==> src/rtl/zx_bus_pkg.sv <==
// Shared definitions for the Z80 I/O bus master.
//   - zx_state_e  : bus-cycle FSM states
//   - zx_req_t    : latched request (direction, port address, write data)
//   - T_CLKS_DEF / WAIT_MAX_DEF : default timing parameters
//   - STROBE_IDLE : {n_iorq, n_rd, n_wr} value outside the strobe window
package zx_bus_pkg;

    localparam int T_CLKS_DEF   = 9;
    localparam int WAIT_MAX_DEF = 255;

    // Tick counter covers T_CLKS up to 15; extension counter covers WAIT_MAX up to 255.
    localparam int TICK_W = 4;
    localparam int EXT_W  = 8;

    localparam logic [2:0] STROBE_IDLE = 3'b111;

    typedef enum logic [2:0] {
        ST_IDLE,
        ST_T1,
        ST_T2,
        ST_TW,
        ST_T3,
        ST_DONE
    } zx_state_e;

    typedef struct packed {
        logic        wr;
        logic [15:0] addr;
        logic [7:0]  wdata;
    } zx_req_t;

endpackage

==> src/rtl/zx_tstate_timer.sv <==
// T-state timer for the Z80 I/O master.
//   clk32, rst_n : clock / async active-low reset
//   run          : FSM is inside T1..T3; tick is held at 0 otherwise
//   ext_clr      : clear the TW extension count (new request accepted)
//   ext_inc      : one more TW extension is being inserted
//   tick         : position inside the current T-state, 0..T_CLKS-1
//   last         : current cycle is the last tick of a T-state
//   ext_cnt      : TW extensions inserted for the current request
module zx_tstate_timer import zx_bus_pkg::*; #(
    parameter int T_CLKS = T_CLKS_DEF
) (
    input  logic              clk32,
    input  logic              rst_n,
    input  logic              run,
    input  logic              ext_clr,
    input  logic              ext_inc,
    output logic [TICK_W-1:0] tick,
    output logic              last,
    output logic [EXT_W-1:0]  ext_cnt
);

    localparam logic [TICK_W-1:0] TICK_LAST = TICK_W'(T_CLKS - 1);

    assign last = run && (tick == TICK_LAST);

    always_ff @(posedge clk32 or negedge rst_n) begin
        if (!rst_n)
            tick <= '0;
        else if (!run || last)
            tick <= '0;
        else
            tick <= tick + 1'b1;
    end

    always_ff @(posedge clk32 or negedge rst_n) begin
        if (!rst_n)
            ext_cnt <= '0;
        else if (ext_clr)
            ext_cnt <= '0;
        else if (ext_inc)
            ext_cnt <= ext_cnt + 1'b1;
    end

endmodule

==> src/rtl/zx_io_master.sv <==
// Z80 I/O bus master: turns one request into a T1/T2/TW/T3 I/O cycle.
//   Request side : req_valid/req_ready handshake, req_wr, req_addr, req_wdata
//   Response side: rsp_valid (one-cycle pulse), rsp_rdata, rsp_timeout
//   Z80 bus      : a, d_out/d_oe/d_in, n_iorq, n_rd, n_wr, n_m1, n_mreq, n_wait
// Bus strobes are decoded from the registered state so an asynchronous reset
// releases them in the same instant.
module zx_io_master import zx_bus_pkg::*; #(
    parameter int T_CLKS   = T_CLKS_DEF,
    parameter int WAIT_MAX = WAIT_MAX_DEF
) (
    input  logic        clk32,
    input  logic        rst_n,
    input  logic        req_valid,
    output logic        req_ready,
    input  logic        req_wr,
    input  logic [15:0] req_addr,
    input  logic [7:0]  req_wdata,
    output logic        rsp_valid,
    output logic [7:0]  rsp_rdata,
    output logic        rsp_timeout,
    output logic [15:0] a,
    output logic [7:0]  d_out,
    output logic        d_oe,
    input  logic [7:0]  d_in,
    output logic        n_iorq,
    output logic        n_rd,
    output logic        n_wr,
    output logic        n_m1,
    output logic        n_mreq,
    input  logic        n_wait
);

    // Strobes stay low through T3 tick TICK_HALF-1; read data is captured then.
    localparam logic [TICK_W-1:0] TICK_HALF = TICK_W'(T_CLKS / 2);
    localparam logic [TICK_W-1:0] TICK_CAP  = TICK_W'(T_CLKS / 2 - 1);
    localparam logic [EXT_W-1:0]  EXT_MAX   = EXT_W'(WAIT_MAX);

    zx_state_e          state_q, state_d;
    zx_req_t            req_q;
    logic [1:0]         wait_sync;
    logic               wait_s;
    logic [TICK_W-1:0]  tick;
    logic               last;
    logic [EXT_W-1:0]   ext_cnt;
    logic               ext_inc;
    logic               accept;
    logic               run;
    logic               strobe_on;
    logic               cap_now;
    logic [7:0]         rdata_cap;
    logic               timeout_q;

    assign req_ready = (state_q == ST_IDLE);
    assign accept    = req_valid && req_ready;
    assign run       = (state_q == ST_T1) || (state_q == ST_T2) ||
                       (state_q == ST_TW) || (state_q == ST_T3);
    assign strobe_on = (state_q == ST_T2) || (state_q == ST_TW) ||
                       ((state_q == ST_T3) && (tick < TICK_HALF));
    assign cap_now   = (state_q == ST_T3) && (tick == TICK_CAP);
    assign wait_s    = wait_sync[1];

    assign {n_iorq, n_rd, n_wr} = strobe_on ? {1'b0, req_q.wr, !req_q.wr} : STROBE_IDLE;
    assign n_m1      = 1'b1;
    assign n_mreq    = 1'b1;
    assign a         = req_q.addr;
    assign d_out     = req_q.wdata;
    assign d_oe      = run && req_q.wr;
    assign rsp_valid = (state_q == ST_DONE);

    zx_tstate_timer #(.T_CLKS(T_CLKS)) u_timer (
        .clk32   (clk32),
        .rst_n   (rst_n),
        .run     (run),
        .ext_clr (accept),
        .ext_inc (ext_inc),
        .tick    (tick),
        .last    (last),
        .ext_cnt (ext_cnt)
    );

    // n_wait is asynchronous to clk32; resets to "not waiting".
    always_ff @(posedge clk32 or negedge rst_n) begin
        if (!rst_n)
            wait_sync <= 2'b11;
        else
            wait_sync <= {wait_sync[0], n_wait};
    end

    always_ff @(posedge clk32 or negedge rst_n) begin
        if (!rst_n)
            state_q <= ST_IDLE;
        else
            state_q <= state_d;
    end

    always_comb begin
        state_d = state_q;
        ext_inc = 1'b0;
        case (state_q)
            ST_IDLE: if (accept) state_d = ST_T1;
            ST_T1:   if (last) state_d = ST_T2;
            ST_T2:   if (last) state_d = ST_TW;
            ST_TW: begin
                if (last) begin
                    // Stay in TW for another T-state while the slave holds
                    // n_wait low, up to the extension budget.
                    if (!wait_s && (ext_cnt < EXT_MAX))
                        ext_inc = 1'b1;
                    else
                        state_d = ST_T3;
                end
            end
            ST_T3:   if (last) state_d = ST_DONE;
            ST_DONE: state_d = ST_IDLE;
            default: state_d = ST_IDLE;
        endcase
    end

    always_ff @(posedge clk32 or negedge rst_n) begin
        if (!rst_n) begin
            req_q.wr    <= 1'b0;
            req_q.addr  <= '0;
            req_q.wdata <= '0;
        end else if (accept) begin
            req_q.wr    <= req_wr;
            req_q.addr  <= req_addr;
            req_q.wdata <= req_wdata;
        end
    end

    // Response fields only change on entry to DONE so they hold between pulses.
    always_ff @(posedge clk32 or negedge rst_n) begin
        if (!rst_n) begin
            rdata_cap   <= 8'hFF;
            timeout_q   <= 1'b0;
            rsp_rdata   <= 8'hFF;
            rsp_timeout <= 1'b0;
        end else begin
            if (cap_now)
                rdata_cap <= d_in;
            // Leaving TW with wait still asserted means the budget ran out.
            if ((state_q == ST_TW) && (state_d == ST_T3))
                timeout_q <= !wait_s;
            if ((state_q == ST_T3) && (state_d == ST_DONE)) begin
                rsp_rdata   <= req_q.wr ? 8'hFF : rdata_cap;
                rsp_timeout <= timeout_q;
            end
        end
    end

endmodule
==> config.mk <==
export PLATFORM = ihp-sg13g2
export DESIGN_NAME = zx_io_master
export DESIGN_NICKNAME = d
export VERILOG_FILES = /design/src/rtl/zx_bus_pkg.sv /design/src/rtl/zx_tstate_timer.sv /design/src/rtl/zx_io_master.sv
export SDC_FILE = /design/constraint.sdc
export NUM_CORES = 1
export LEC_CHECK = 0
export ABC_AREA = 1
export BUFFER_PORTS_ARGS = -buffer_cell sg13g2_buf_2
export CAP_MARGIN = 20
export CORE_MARGIN = 20
export CORE_UTILIZATION = 46
export CTS_CLUSTER_SIZE = 5
export DETAILED_ROUTE_END_ITERATION = 6
export GPL_TIMING_DRIVEN = 0
export PLACE_DENSITY = 0.76
export SLEW_MARGIN = 30
export SYNTH_ARGS = -nofsm -noshare
export SYNTH_HDL_FRONTEND = slang
export SYNTH_SLANG_ARGS = --single-unit
export TNS_END_PERCENT = 1
==> constraint.sdc <==
create_clock -name clk32 -period 0.91 [get_ports clk32]
set_input_delay 0.273 -clock clk32 [delete_from_list [all_inputs] [get_ports clk32]]
set_output_delay 0.273 -clock clk32 [all_outputs]
set_load 0.01 [all_outputs]
After elaboration in Yosys (flattened, before gate mapping)
Index checks and enable logic that the tools add are counted.
Word-level totals
  output and inout port bits: 41
  bits of input ports: 37
  register bits after elaboration: 60
  logic and storage cells: 58
Cells by class
  eq/ne operators: 9
  add/sub/neg operators: 2
  magnitude comparators: 2
  multiplexer cells: 15
  reductions and logical operators: 19
Operator list (number)
  two-way mux 8 bit: 3
  two-way mux 3 bit: 7
  one-hot mux 3 bit (5 select lines): 1
  == test 3 bit, second input constant: 4
  adder 8 x 1 -> 8 bit, second input constant: 1
  logical AND 1 bit: 8
  < comparator 8 bit, second input constant: 1
  == test 3 x 2 -> 1 bit, second input constant: 2
  logical OR 1 bit: 6
  adder 4 x 1 -> 4 bit, second input constant: 1
  == test 4 x 2 -> 1 bit, second input constant: 1
  == test 4 bit, second input constant: 1
  < comparator 4 x 3 -> 1 bit, second input constant: 1
  two-way mux 4 bit: 1
  == test 3 x 1 -> 1 bit, second input constant: 1
  zero test 1 bit: 3
  zero test 3 bit: 1
  two-way mux 1 bit: 3
  nonzero test 2 bit: 1

Depth between registers and ports, before layout
Gate-level depths: netlist (run 1).
  word-level depth: 9
  mapped depth: 8
  mapped depth without buffers: 8

Hierarchy
A second synthesis (run 1) with hierarchy kept.
Unflattened totals
  cell total of the unflattened synthesis: 266
  area total of the unflattened synthesis: 4918.8 sq um
By module, submodules not included
  zx_io_master: area an instance 3902.8 sq um, seq. area each 2351.5 sq um, cells an instance 201, instances 1
  zx_tstate_timer: area an instance 1016.1 sq um, seq. area each 587.9 sq um, cells an instance 65, instances 1

Worst setup path before layout (run 1)
Ideal clock, no wire load.
  kind: register to register
  start point: reg state_q[1]
  end point: reg req_q, in the netlist a[0]
  buffers on the path: 2
  arrival time: 0.896 ns
  required time: 0.792 ns
  path slack: -0.104 ns
  library setup time: 0.118 ns
  cell stages (with the launch flop): 6
  path through: dfrbpq_1 > nor3_1 > nand2_1 > buf_1 > buf_2 > mux2_1
Between the ends
  longest elaborated chain between the ends: 2
Ends and longest elaborated chain
  from (decl): line zx_io_master.sv:38  | zx_state_e state_q, state_d;
  from (signal assigned): line zx_io_master.sv:93  | state_q <= state_d;
  zero test 3 bit: line zx_io_master.sv:53  | assign req_ready = (state_q == ST_IDLE);
  net req_ready: line zx_io_master.sv:14  | output logic req_ready,
  logical AND 1 bit: line zx_io_master.sv:54  | assign accept = req_valid && req_ready;
  to (decl): line zx_io_master.sv:39  | zx_req_t req_q;
The timed path passes the listed nets, and every way through them passes these cells.
A chain may end at the register's enable or synchronous reset.

Worst setup path after layout (run 1)
  start point: reg state_q[0]
  end point: out n_wr
Between the ends
  longest elaborated chain between the ends: 4
Ends and longest elaborated chain
  == test 3 x 2 -> 1 bit or == test 3 bit (tied branches): line zx_io_master.sv:57, zx_io_master.sv:58
  logical OR 1 bit or logical AND 1 bit (tied branches): line zx_io_master.sv:57, zx_io_master.sv:58
  logical OR 1 bit *: line zx_io_master.sv:57  | assign strobe_on = (state_q == ST_T2) || (state_q == ST_TW) ||
  two-way mux 3 bit *: line zx_io_master.sv:62  | assign {n_iorq, n_rd, n_wr} = strobe_on ? {1'b0, req_q.wr, !req_q.wr} : STROBE_IDLE;
  to (decl): line zx_io_master.sv:27  | output logic n_wr,
Mark *: on every way between the ends. The rest lies on a longest branch, timed or not.

==> results of run 1 <==
==> power by group through the flow <==
stage	sequential [mW]	combinational [mW]	clock [mW]
final	4.78	2.03	2.06
after global routing	4.84	2.22	2.20
after CTS	4.74	2.02	2.08
after detailed placement	4.76	1.89	0
after global placement	4.75	1.80	0
after floorplan	4.68	1.15	0
==> per-stage QoR <==
stage | util (%) | area [um2] | hold slack, ns | TNS (ns)
final | 64.2 | 6480 | 0.0456 | -6.47
after global routing | 64.2 | 6480 | 0.0143 | -12.21
after CTS | 63.3 | 6390 | 0.0364 | -7.32
after detailed placement | 56.6 | 5720 | 0.191 | -24.17
after global placement | 55.4 | 5590 | 0.189 | -27.70
after floorplan | - | 4910 | 0.184 | -1.99
==> cell type report <==
cell class / instances / area [um2] / share of cell area (%)
multi-input combinational: 144 / 1550 / 23.9
sequential: 60 / 2970 / 45.8
tie: 2 / 14.5 / 0.224
clock inverter: 4 / 21.8 / 0.336
clock buffer: 17 / 392 / 6.04
buffer: 35 / 334 / 5.15
timing repair buffer: 100 / 1030 / 15.8
inverter: 27 / 180 / 2.77
==> per-layer routing <==
metal / GRT usage, % / up-vias / routed length, um
Metal1: - / 1133 / -
Metal2: 16.7 / 929 / 5440
Metal3: 10.1 / 16 / 3930
Metal4: 0 / 0 / 48
Metal5: 0 / - / 0
==> how the worst max path moves through the flow <==
| stage | startpoint | endpoint | cells past startpoint |
|---|---|---|---|
| floorplan | state_q[1] | u_timer.ext_cnt[0] | 7 |
| global placement | rst_n | a[3] | 1 |
| detailed placement | u_timer.tick[0] | rsp_rdata[6] | 8 |
| CTS | state_q[0] | n_wr | 7 |
| global route | state_q[1] | n_wr | 7 |
| finish | state_q[0] | n_wr | 7 |
==> layout by cell type (no fill, tap or decap), types with 7 or more instances in the layout <==
cell       n
buf_2     74
mux2_1    25
buf_4      7
nand2_2    9
buf_8     26
inv_2     11
inv_1     19
dfrbpq_2  17
nor2_1    15
dfrbpq_1  43
buf_1     44
o21ai_1   17
nand3_1   18
nor3_1     8
nand2_1   27
==> state kept, by name, indices dropped and copies added, names as in the netlist <==
signal / flops
rdata_cap: 8
rsp_rdata: 8
state_q: 3
timeout_q: 1
u_timer.tick: 4
wait_sync: 2
d_out: 8
req_q: 1
rsp_timeout: 1
u_timer.ext_cnt: 8
a: 16
==> kinds of logic (layout without fill, tap and decap cells) <==
family / after synthesis / count (layout) / share of synthesized area [%]
buffers and inverters: 62 / 183 / 9.26
multiplexers: 25 / 25 / 9.26
AO/OA/AOI/OAI: 23 / 23 / 4.30
AND/OR/NAND/NOR: 94 / 94 / 16.4
other: 1 / 2 / 0.148
XOR/XNOR: 2 / 2 / 0.593
flip-flops: 60 / 60 / 60.0
==> repair_timing <==
action	in CTS	in global routing
hold buffers	0	0
resized for setup	45	21
endpoints found under the setup margin	89	99
setup buffers	8	0
pin swaps	5	2
==> run_results.csv, run 1 <==
group,metric,value,unit
route,drcViolationCount,0,
power,combPwrFrac,22.9,%
layout,fill_cells,495,
synth,synth.top_cell.area_share,60.0,%
power,p_switching,1.86,mW
floorplan,rows,26,
worst_hold_path,min_from,"n_wait",
timing,rsz0062_at_grt,"true",
timing,fmax,798,MHz
setup_path,reg2reg_to,"u_timer.ext_cnt[4]",
run_status,violations,"max-fanout violations, negative setup slack",
timing,final-setup-viol-count,72,
cts,insertion_delay,0.33,ns
floorplan,core-area,0.0101,mm2
setup_path,r2r-start,"u_timer.ext_cnt[0]",
setup_path,arrival,0.98,ns
route,drt-total-wl,9420,um
timing,finalHoldViolCount,0,
worst_hold_path,worstHoldEndpoint,"wait_sync[0]",
grt,grt-ovfl-total,0,
grt,grt_pass1_vias,2207,
route,wl_per_cell,24.2,um
floorplan,die_y,143,um
floorplan,start_util,48.5,%
layout,drive_above_1_share,40.4,%
timing,maxSlewHeadroom,91.0,%
power,ir_drop,14.5,mV
floorplan,nWellTaps,0,
synth,synth.top_cells.by_area,"dfrbpq_1, mux2_1, nand2_1",
timing,final.min_clock_period,1.25,ns
cts,cts_root_buffer,"buf_4",
route,ant_nets,0,
synth,synth.yosys.seq_area_share,60.0,%
grt,grt_antenna_before_repair,0,
run,cap_violations,0,
cts,cts_num_sinks,60,
layout,diodes,0,
synth,yosys_warnings,1,
power,power.total,8.87,mW
power,power-per-cell-area,1370,mW/mm2
timing,finClkSkew,0.00470,ns
synth,synth_commonest_cells,"dfrbpq_1, nand2_1, buf_1",
route,drt_pre_antenna_iters,4,
timing,fin_ws,-0.343,ns
setup_path,critPathTopFamily,"flip-flops",
synth,synth_most_common_cell,"dfrbpq_1",
grt,grt_start_max_net_pins,17,
place,gp_congestion,0.533,
cts,numCtsBuffers,17,
power,power_leakage,278,nW
setup_path,criticalPathCategory,"reg -> out",
setup_path,r2r_slack,-0.28,ns
synth,ys_ff_latch,60,
setup_path,crit_slowest_cell,"dfrbpq_2",
synth,synth_cell_types,25,
place,dpl.hpwl,7290,um
setup_path,required,0.64,ns
setup_path,worstRegToRegCells,8,
grt,grt_pass1_wl,14300,um
worst_hold_path,hp-class,"in -> reg",
setup_path,crit_chain,"nor2_2, nand2_2, inv_2, a22oi_1, inv_1, nand2_1, buf_2",
setup_path,end_kind,"primary output",
layout,fin_cells,389,
synth,netlist_area,0.00490,mm2
layout,final_nets,424,
place,placedCellCount,360,
setup_path,cp_max_fo,4,
timing,fanout_violations,1,
route,num_vias,2078,
cts,htreeDepth,4,
cts,cts_max_path_buffers,2,
cts,clkTransAtPathRegs,0.03,ns
route,vias_per_cell,5.34,
power,p_int,7.01,mW
power,clkPwrFrac,23.2,%
synth,synth_top_area_cell,"dfrbpq_1",
synth,synthCells,267,
setup_path,start_kind,"flip-flop",
grt,grt_usage,6.52,%
layout,area_growth,32.4,%
place,port_buffers,75,
floorplan,ios,78,
setup_path,crit_buf_inv,3,
timing,worstMarginPinSlew,0.227,ns
power,swShare,20.9,%
run_status,status,"finished, violations left",
floorplan,die_area,0.0205,mm2
worst_hold_path,whs_path_depth,2,
route,drtIter0Drc,51,
floorplan,die_w,143,um
timing,finalCritPeriodShare,138,%
place,post-place-ws,-0.444,ns
timing,drv_slew,0,
power,seq_power_share,53.9,%
synth,synth-main-ff-cell,"dfrbpq_1",
synth,syn_avg_cell_area,18.3,um2
setup_path,cpPeakStageDelay,0.20,ns
cts,cts_tree,"done",
Power figures use the tool's default switching activity.
==> run 2, diff against run 1 <==
Settings changed: CELL_PAD_IN_SITES_DETAIL_PLACEMENT set to 1, CELL_PAD_IN_SITES_GLOBAL_PLACEMENT set to 2, CORE_UTILIZATION 46 to 31, GPL_ROUTABILITY_DRIVEN set to 0, PLACE_DENSITY 0.76 to 0.77, TNS_END_PERCENT 1 to unset.
==> run 2 against run 1 <==
Effect of this change:
- the flow still finishes with violations (max-fanout violations, negative setup slack)
- maximum frequency decreased by 0.46%
- via count grew 10%
- register-to-register slack barely moved
- clock power up 9.7%
- flip-flop and latch count stayed put
- first-iteration DRC count is 3.9% higher
- final cell count is 17% higher
- count of clock-buffer cells in the layout up 10
- critical path depth stayed put
- worst hold slack better by 0.0044 ns
- largest power group unchanged
==> run_results.csv, run 2 (synthesis results as in run 1) <==
group,metric,value,unit
run_status,status,"finished, violations left",
run_status,violations,"max-fanout violations, negative setup slack",
setup_path,cp_max_fo,3,
layout,drive_above_1_share,41.8,%
cts,cts_num_sinks,60,
floorplan,core-area,0.0152,mm2
setup_path,crit_buf_inv,3,
grt,grt_pass1_vias,2508,
power,power.total,9.86,mW
layout,final_nets,480,
floorplan,die_y,166,um
layout,area.sequential,0.00297,mm2
setup_path,cpPeakStageDelay,0.20,ns
timing,worstMarginPinSlew,0.237,ns
power,swShare,22.0,%
power,p_switching,2.17,mW
place,port_buffers,75,
setup_path,arrival,0.99,ns
grt,grt_pass1_wl,17500,um
route,num_vias,2289,
floorplan,start_util,32.3,%
setup_path,start_kind,"flip-flop",
worst_hold_path,min_from,"n_wait",
power,power_leakage,502,nW
layout,final_common_cell,"buf_1",
grt,grt_start_max_net_pins,17,
worst_hold_path,hp-class,"in -> reg",
floorplan,ios,78,
timing,fmax,794,MHz
layout,fill_cells,1012,
timing,fanout_violations,1,
route,dr_wl_metal4,50,um
power,clkPwrFrac,22.9,%
setup_path,crit_path_start,"state_q[1]",
setup_path,crit_chain,"nor2_2, nand2_2, inv_2, a22oi_1, inv_2, nand2_2, buf_2",
route,ant_nets,0,
route,drtIter0Drc,53,
place,post-place-ws,-0.557,ns
power,power-per-cell-area,1320,mW/mm2
power,seq_power_share,48.8,%
route,metal3_length,4940,um
cts,htreeDepth,4,
route,drt_pre_antenna_iters,4,
timing,finClkSkew,0.00430,ns
timing,final.min_clock_period,1.26,ns
setup_path,criticalPathCategory,"reg -> out",
power,combPwrFrac,28.3,%
grt,grt-ovfl-total,0,
setup_path,end_kind,"primary output",
route,drcViolationCount,0,
layout,multi_input_area,0.00159,mm2
route,wl_per_cell,25.7,um
grt,grt_antenna_before_repair,0,
timing,finalHoldViolCount,0,
timing,drv_slew,0,
power,ir_drop,13.8,mV
setup_path,required,0.64,ns
timing,maxSlewHeadroom,90.5,%
layout,post-route-util,49.3,%
floorplan,nWellTaps,0,
setup_path,crit_slowest_cell,"dfrbpq_2",
cts,insertion_delay,0.33,ns
timing,fin_ws,-0.349,ns
floorplan,rows,32,
grt,grt_usage,5.72,%
timing,final.setup.tns,-10.03,ns
cts,numCtsBuffers,17,
place,placed_cell_area,0.00574,mm2
timing,final-setup-viol-count,66,
layout,final_cell_mix,"buf_1, buf_2, buf_8",
setup_path,critPathTopFamily,"flip-flops",
route,vias_per_cell,5.03,
route,wirelength_metal2,6700,um
cts,cts_max_path_buffers,2,
cts,cts_tree,"done",
layout,diodes,0,
power,p_int,7.69,mW
timing,rsz0062_at_grt,"true",
layout,fin_area,0.00748,mm2
floorplan,die_w,166,um
cts,clkTransAtPathRegs,0.03,ns
timing,finalCritPeriodShare,138,%
setup_path,r2r-start,"state_q[0]",
cts,cts_root_buffer,"buf_4",
run,cap_violations,0,
floorplan,die_area,0.0275,mm2
layout,largest_reg_flops,16,
cts,postCtsHoldBufs,0,
route,drt-total-wl,11700,um
layout,area_growth,52.6,%
place,dpl.hpwl,8050,um
[run 2: through the flow]
stage,hold slack (ns),instances
after global placement,0.185,343
final,0.0499,455
after CTS,0.0360,429
after global routing,0.0200,455
after floorplan,0.184,268
after detailed placement,0.186,361
[run 2: routing by layer]
layer / track usage [%] / part of all wire (%)
Metal5: 0 / 0
Metal4: 0 / 0.43
Metal3: 9.36 / 42
Metal2: 14.0 / 57
[run 2: worst register-to-register path, delay by kind of cell, from the launching register on]
kind                   cells  stage delay, ns
flip-flops                 1            0.19
AND/OR/NAND/NOR            5            0.45
buffers and inverters      6            0.42
[run 2: repair_timing]
| item | in CTS | in global routing |
|---|---|---|
| setup buffers | 57 | 30 |
| pin swaps | 14 | 16 |
| gates resized for setup | 76 | 48 |
| setup endpoints to repair | 91 | 94 |
[run 2: worst paths after layout]
check | slack [ns] | cells after the start | to
max | -0.35 | 7 | n_rd
min | 0.05 | 2 | wait_sync[0]
max reg2reg | -0.27 | 11 | u_timer.ext_cnt[5]
min reg2reg | 0.19 | 0 | wait_sync[1]
max in group asynchronous | 0.08 | 4 | rsp_rdata[0]
min in group asynchronous | 0.24 | 2 | u_timer.ext_cnt[3]
[run 2: final cells by class]
class / instances / area share (%)
Sequential cell: 60 / 39.8
Timing Repair Buffer: 174 / 25.9
Multi-Input combinational cell: 144 / 21.3
Clock buffer: 27 / 6.21
Buffer: 17 / 3.74
Inverter: 27 / 2.60
Clock inverter: 4 / 0.291
Tie cell: 2 / 0.194
[run 2: power groups by stage]
stage	sequential (mW)	combinational [mW]	clock [mW]
3_3_place_gp	4.76	1.86	0
2_1_floorplan	4.68	1.16	0
4_1_cts	4.74	2.38	2.29
5_1_grt	4.87	3.03	2.43
6_report	4.81	2.79	2.26
3_5_place_dp	4.76	1.95	0
==> run 3, diff against run 2 <==
Settings changed: ABC_AREA 1 to unset, CORE_UTILIZATION 31 to 32, PLACE_DENSITY 0.77 to 0.78.
==> run 3 against run 2 <==
Effect of this change:
- the flow still finishes with violations (max-fanout violations, negative setup slack)
- die area fell by 1.3%
- global-route usage decreased by 0.18 points
- largest power group unchanged
- design area down 3.1%
- flip-flop and latch count unchanged
- clock skew is 0.0021 ns higher
- maximum frequency down 5.2%
- count of clock-buffer cells in the layout grew 1
- largest cell class unchanged
- core utilization decreased by 1.2 points
- non-clock buffer count down 11
- critical path depth decreased by 1
==> run_results.csv, run 3 <==
group,metric,value,unit
floorplan,rows,32,
route,drtIter0Drc,70,
layout,largest_reg_flops,16,
setup_path,critPathTopFamily,"buffers and inverters",
timing,final-setup-viol-count,67,
layout,diodes,0,
synth,synth.top_cell.area_share,59.1,%
synth,ys_ff_latch,60,
run_status,violations,"max-fanout violations, negative setup slack",
setup_path,required,0.64,ns
power,clkPwrFrac,22.5,%
layout,final_nets,455,
setup_path,end_kind,"primary output",
run,cap_violations,0,
setup_path,crit_chain,"buf_1, buf_2, nor2_2, xnor2_1, nor2_2, buf_2",
route,wl_per_cell,27.1,um
timing,maxSlewHeadroom,90.5,%
synth,synth_commonest_cells,"dfrbpq_1, mux2_1, buf_1",
setup_path,r2r_slack,-0.29,ns
grt,grt_antenna_before_repair,0,
run_status,status,"finished, violations left",
place,dpl.hpwl,7650,um
timing,rsz0062_at_grt,"true",
route,drt_pre_antenna_iters,4,
synth,synth_cell_types,27,
layout,drive_above_1_share,39.7,%
synth,synth-main-ff-cell,"dfrbpq_1",
route,ant_nets,0,
synth,synthCells,253,
power,p_switching,2.33,mW
grt,grt_pass1_vias,2459,
synth,synth_most_common_cell,"dfrbpq_1",
timing,fanout_violations,1,
setup_path,crit_path_end,"d_oe",
floorplan,start_util,33.0,%
synth,synth.top_cells.by_area,"dfrbpq_1, mux2_1, buf_1",
setup_path,criticalPathCategory,"reg -> out",
timing,final.min_clock_period,1.33,ns
synth,netlist_area,0.00497,mm2
timing,fin_ws,-0.417,ns
cts,cts_num_sinks,60,
synth,synth_top_area_cell,"dfrbpq_1",
timing,finalHoldViolCount,0,
setup_path,reg2reg_to,"u_timer.ext_cnt[4]",
synth,synth.yosys.seq_area_share,59.1,%
cts,insertion_delay,0.33,ns
setup_path,crit_buf_inv,3,
worst_hold_path,hp-class,"in -> reg",
floorplan,ios,78,
route,vias_per_cell,5.40,
synth,syn_avg_cell_area,19.6,um2
setup_path,cp_max_fo,4,
setup_path,r2r-start,"state_q[1]",
layout,final_cell_mix,"buf_1, buf_2, dfrbpq_1",
place,placed_cell_area,0.00580,mm2
timing,fmax,753,MHz
worst_hold_path,min_from,"n_wait",
route,drcViolationCount,0,
timing,finalCritPeriodShare,146,%
route,num_vias,2327,
floorplan,die_w,165,um
grt,grt_start_max_net_pins,17,
setup_path,arrival,1.05,ns
cts,cts_tree,"done",
timing,worstMarginPinSlew,0.238,ns
cts,cts_max_path_buffers,2,
cts,htreeDepth,4,
floorplan,die_area,0.0271,mm2
power,power-per-cell-area,1400,mW/mm2
timing,drv_slew,0,
power,p_int,7.78,mW
cts,cts_root_buffer,"buf_4",
layout,final_common_cell,"buf_1",
synth,yosys_warnings,1,
setup_path,worstRegToRegCells,9,
floorplan,die_y,165,um
layout,area_growth,45.8,%
setup_path,cp.depth,6,
route,drt-total-wl,11700,um
grt,grt-ovfl-total,0,
setup_path,crit_slowest_cell,"dfrbpq_2",
cts,clkTransAtPathRegs,0.03,ns
grt,grt_pass1_wl,16500,um
power,power.total,10.1,mW
place,port_buffers,75,
power,power_leakage,504,nW
setup_path,cpPeakStageDelay,0.19,ns
setup_path,start_kind,"flip-flop",
power,swShare,23.0,%
setup_path,crit_path_start,"state_q[1]",
cts,numCtsBuffers,17,
floorplan,nWellTaps,0,
power,seq_power_share,49.6,%
grt,grt_usage,5.54,%
timing,finClkSkew,0.00640,ns
floorplan,core-area,0.0150,mm2
power,ir_drop,28.8,mV
power,combPwrFrac,27.9,%
layout,fin_area,0.00725,mm2
-- run 3: cell types whose count changed in the layout (fill, tap and decap cells not counted), moves of 8 or more --
cell	change
nor2b_1	+8
mux2_1	+13
nand3_1	-14
nand2_1	-8
buf_1	-14
nand2_2	-13
inv_2	-9
buf_2	+9
-- run 3: how the worst min path moves through the flow --
stage,endpoint,slack (ns),depth (start not counted)
finish,wait_sync[0],0.05,2
global route,wait_sync[0],0.04,2
CTS,wait_sync[0],0.05,2
detailed placement,wait_sync[1],0.19,0
global placement,wait_sync[1],0.18,0
floorplan,wait_sync[1],0.18,0
-- run 3: cell families (layout without fill, tap and decap cells) --
family	Yosys count	after routing	share of synthesized area (%)
muxes	38	38	13.9
DFF	60	60	59.1
AOI/OAI and AO/OA	21	21	3.83
buffers and inverters	52	229	7.67
other	1	2	0.146
xor gates and xnor gates	3	3	0.876
and+or+nand+nor	78	78	14.5
-- run 3: metal layers --
layer	wire [um]	up-vias	GRT usage [%]
Metal5	0	-	0
Metal1	-	1225	-
Metal2	6840	1083	14.3
Metal3	4760	19	8.52
Metal4	104	0	0
-- run 3: final cells by class --
cell class / instances / area [um2]
tie cells: 2 / 14.5
fillers: 1013 / 7790
repair buffers: 168 / 1790
clock inverters: 4 / 21.8
multi-input cells: 140 / 1720
plain buffers: 12 / 143
flip-flops and latches: 60 / 2970
inverters: 17 / 116
clock buffers: 28 / 472
-- run 3: per-stage QoR --
step | utilization, % | worst slack [ns] | instances | hold slack, ns | setup TNS, ns
floorplan | - | -0.0936 | 254 | 0.184 | -1.88
global placement | 37.7 | -0.371 | 329 | 0.184 | -29.53
detailed placement | 38.6 | -0.621 | 347 | 0.185 | -28.55
CTS | 45.0 | -0.415 | 407 | 0.0456 | -8.47
global route | 48.2 | -0.486 | 431 | 0.0387 | -15.64
finish | 48.2 | -0.417 | 431 | 0.0548 | -11.68
-- run 3: power groups by stage --
stage / sequential, mW / clock, mW / combinational [mW]
floorplan: 4.90 / 0 / 1.28
global placement: 4.99 / 0 / 1.98
detailed placement: 5.00 / 0 / 2.08
CTS: 4.97 / 2.31 / 2.46
global route: 5.07 / 2.44 / 3.07
finish: 5.02 / 2.27 / 2.82
-- run 3: worst register-to-register path, stage delays in order (launching register included) --
cell and delay (ns):
dfrbpq_2 0.20, buf_8 0.08, nor2b_2 0.12, buf_2 0.09, buf_1 0.09, buf_8 0.08
nand4_1 0.09, buf_4 0.11, o21ai_1 0.13, a21oi_1 0.09
-- run 3: repair_timing --
action | in CTS | in global routing
setup buffers | 51 | 26
setup endpoints to repair | 103 | 94
gates resized for setup | 51 | 51
pin swaps | 16 | 19
hold endpoints to repair | 0 | 0
hold buffers | 0 | 0
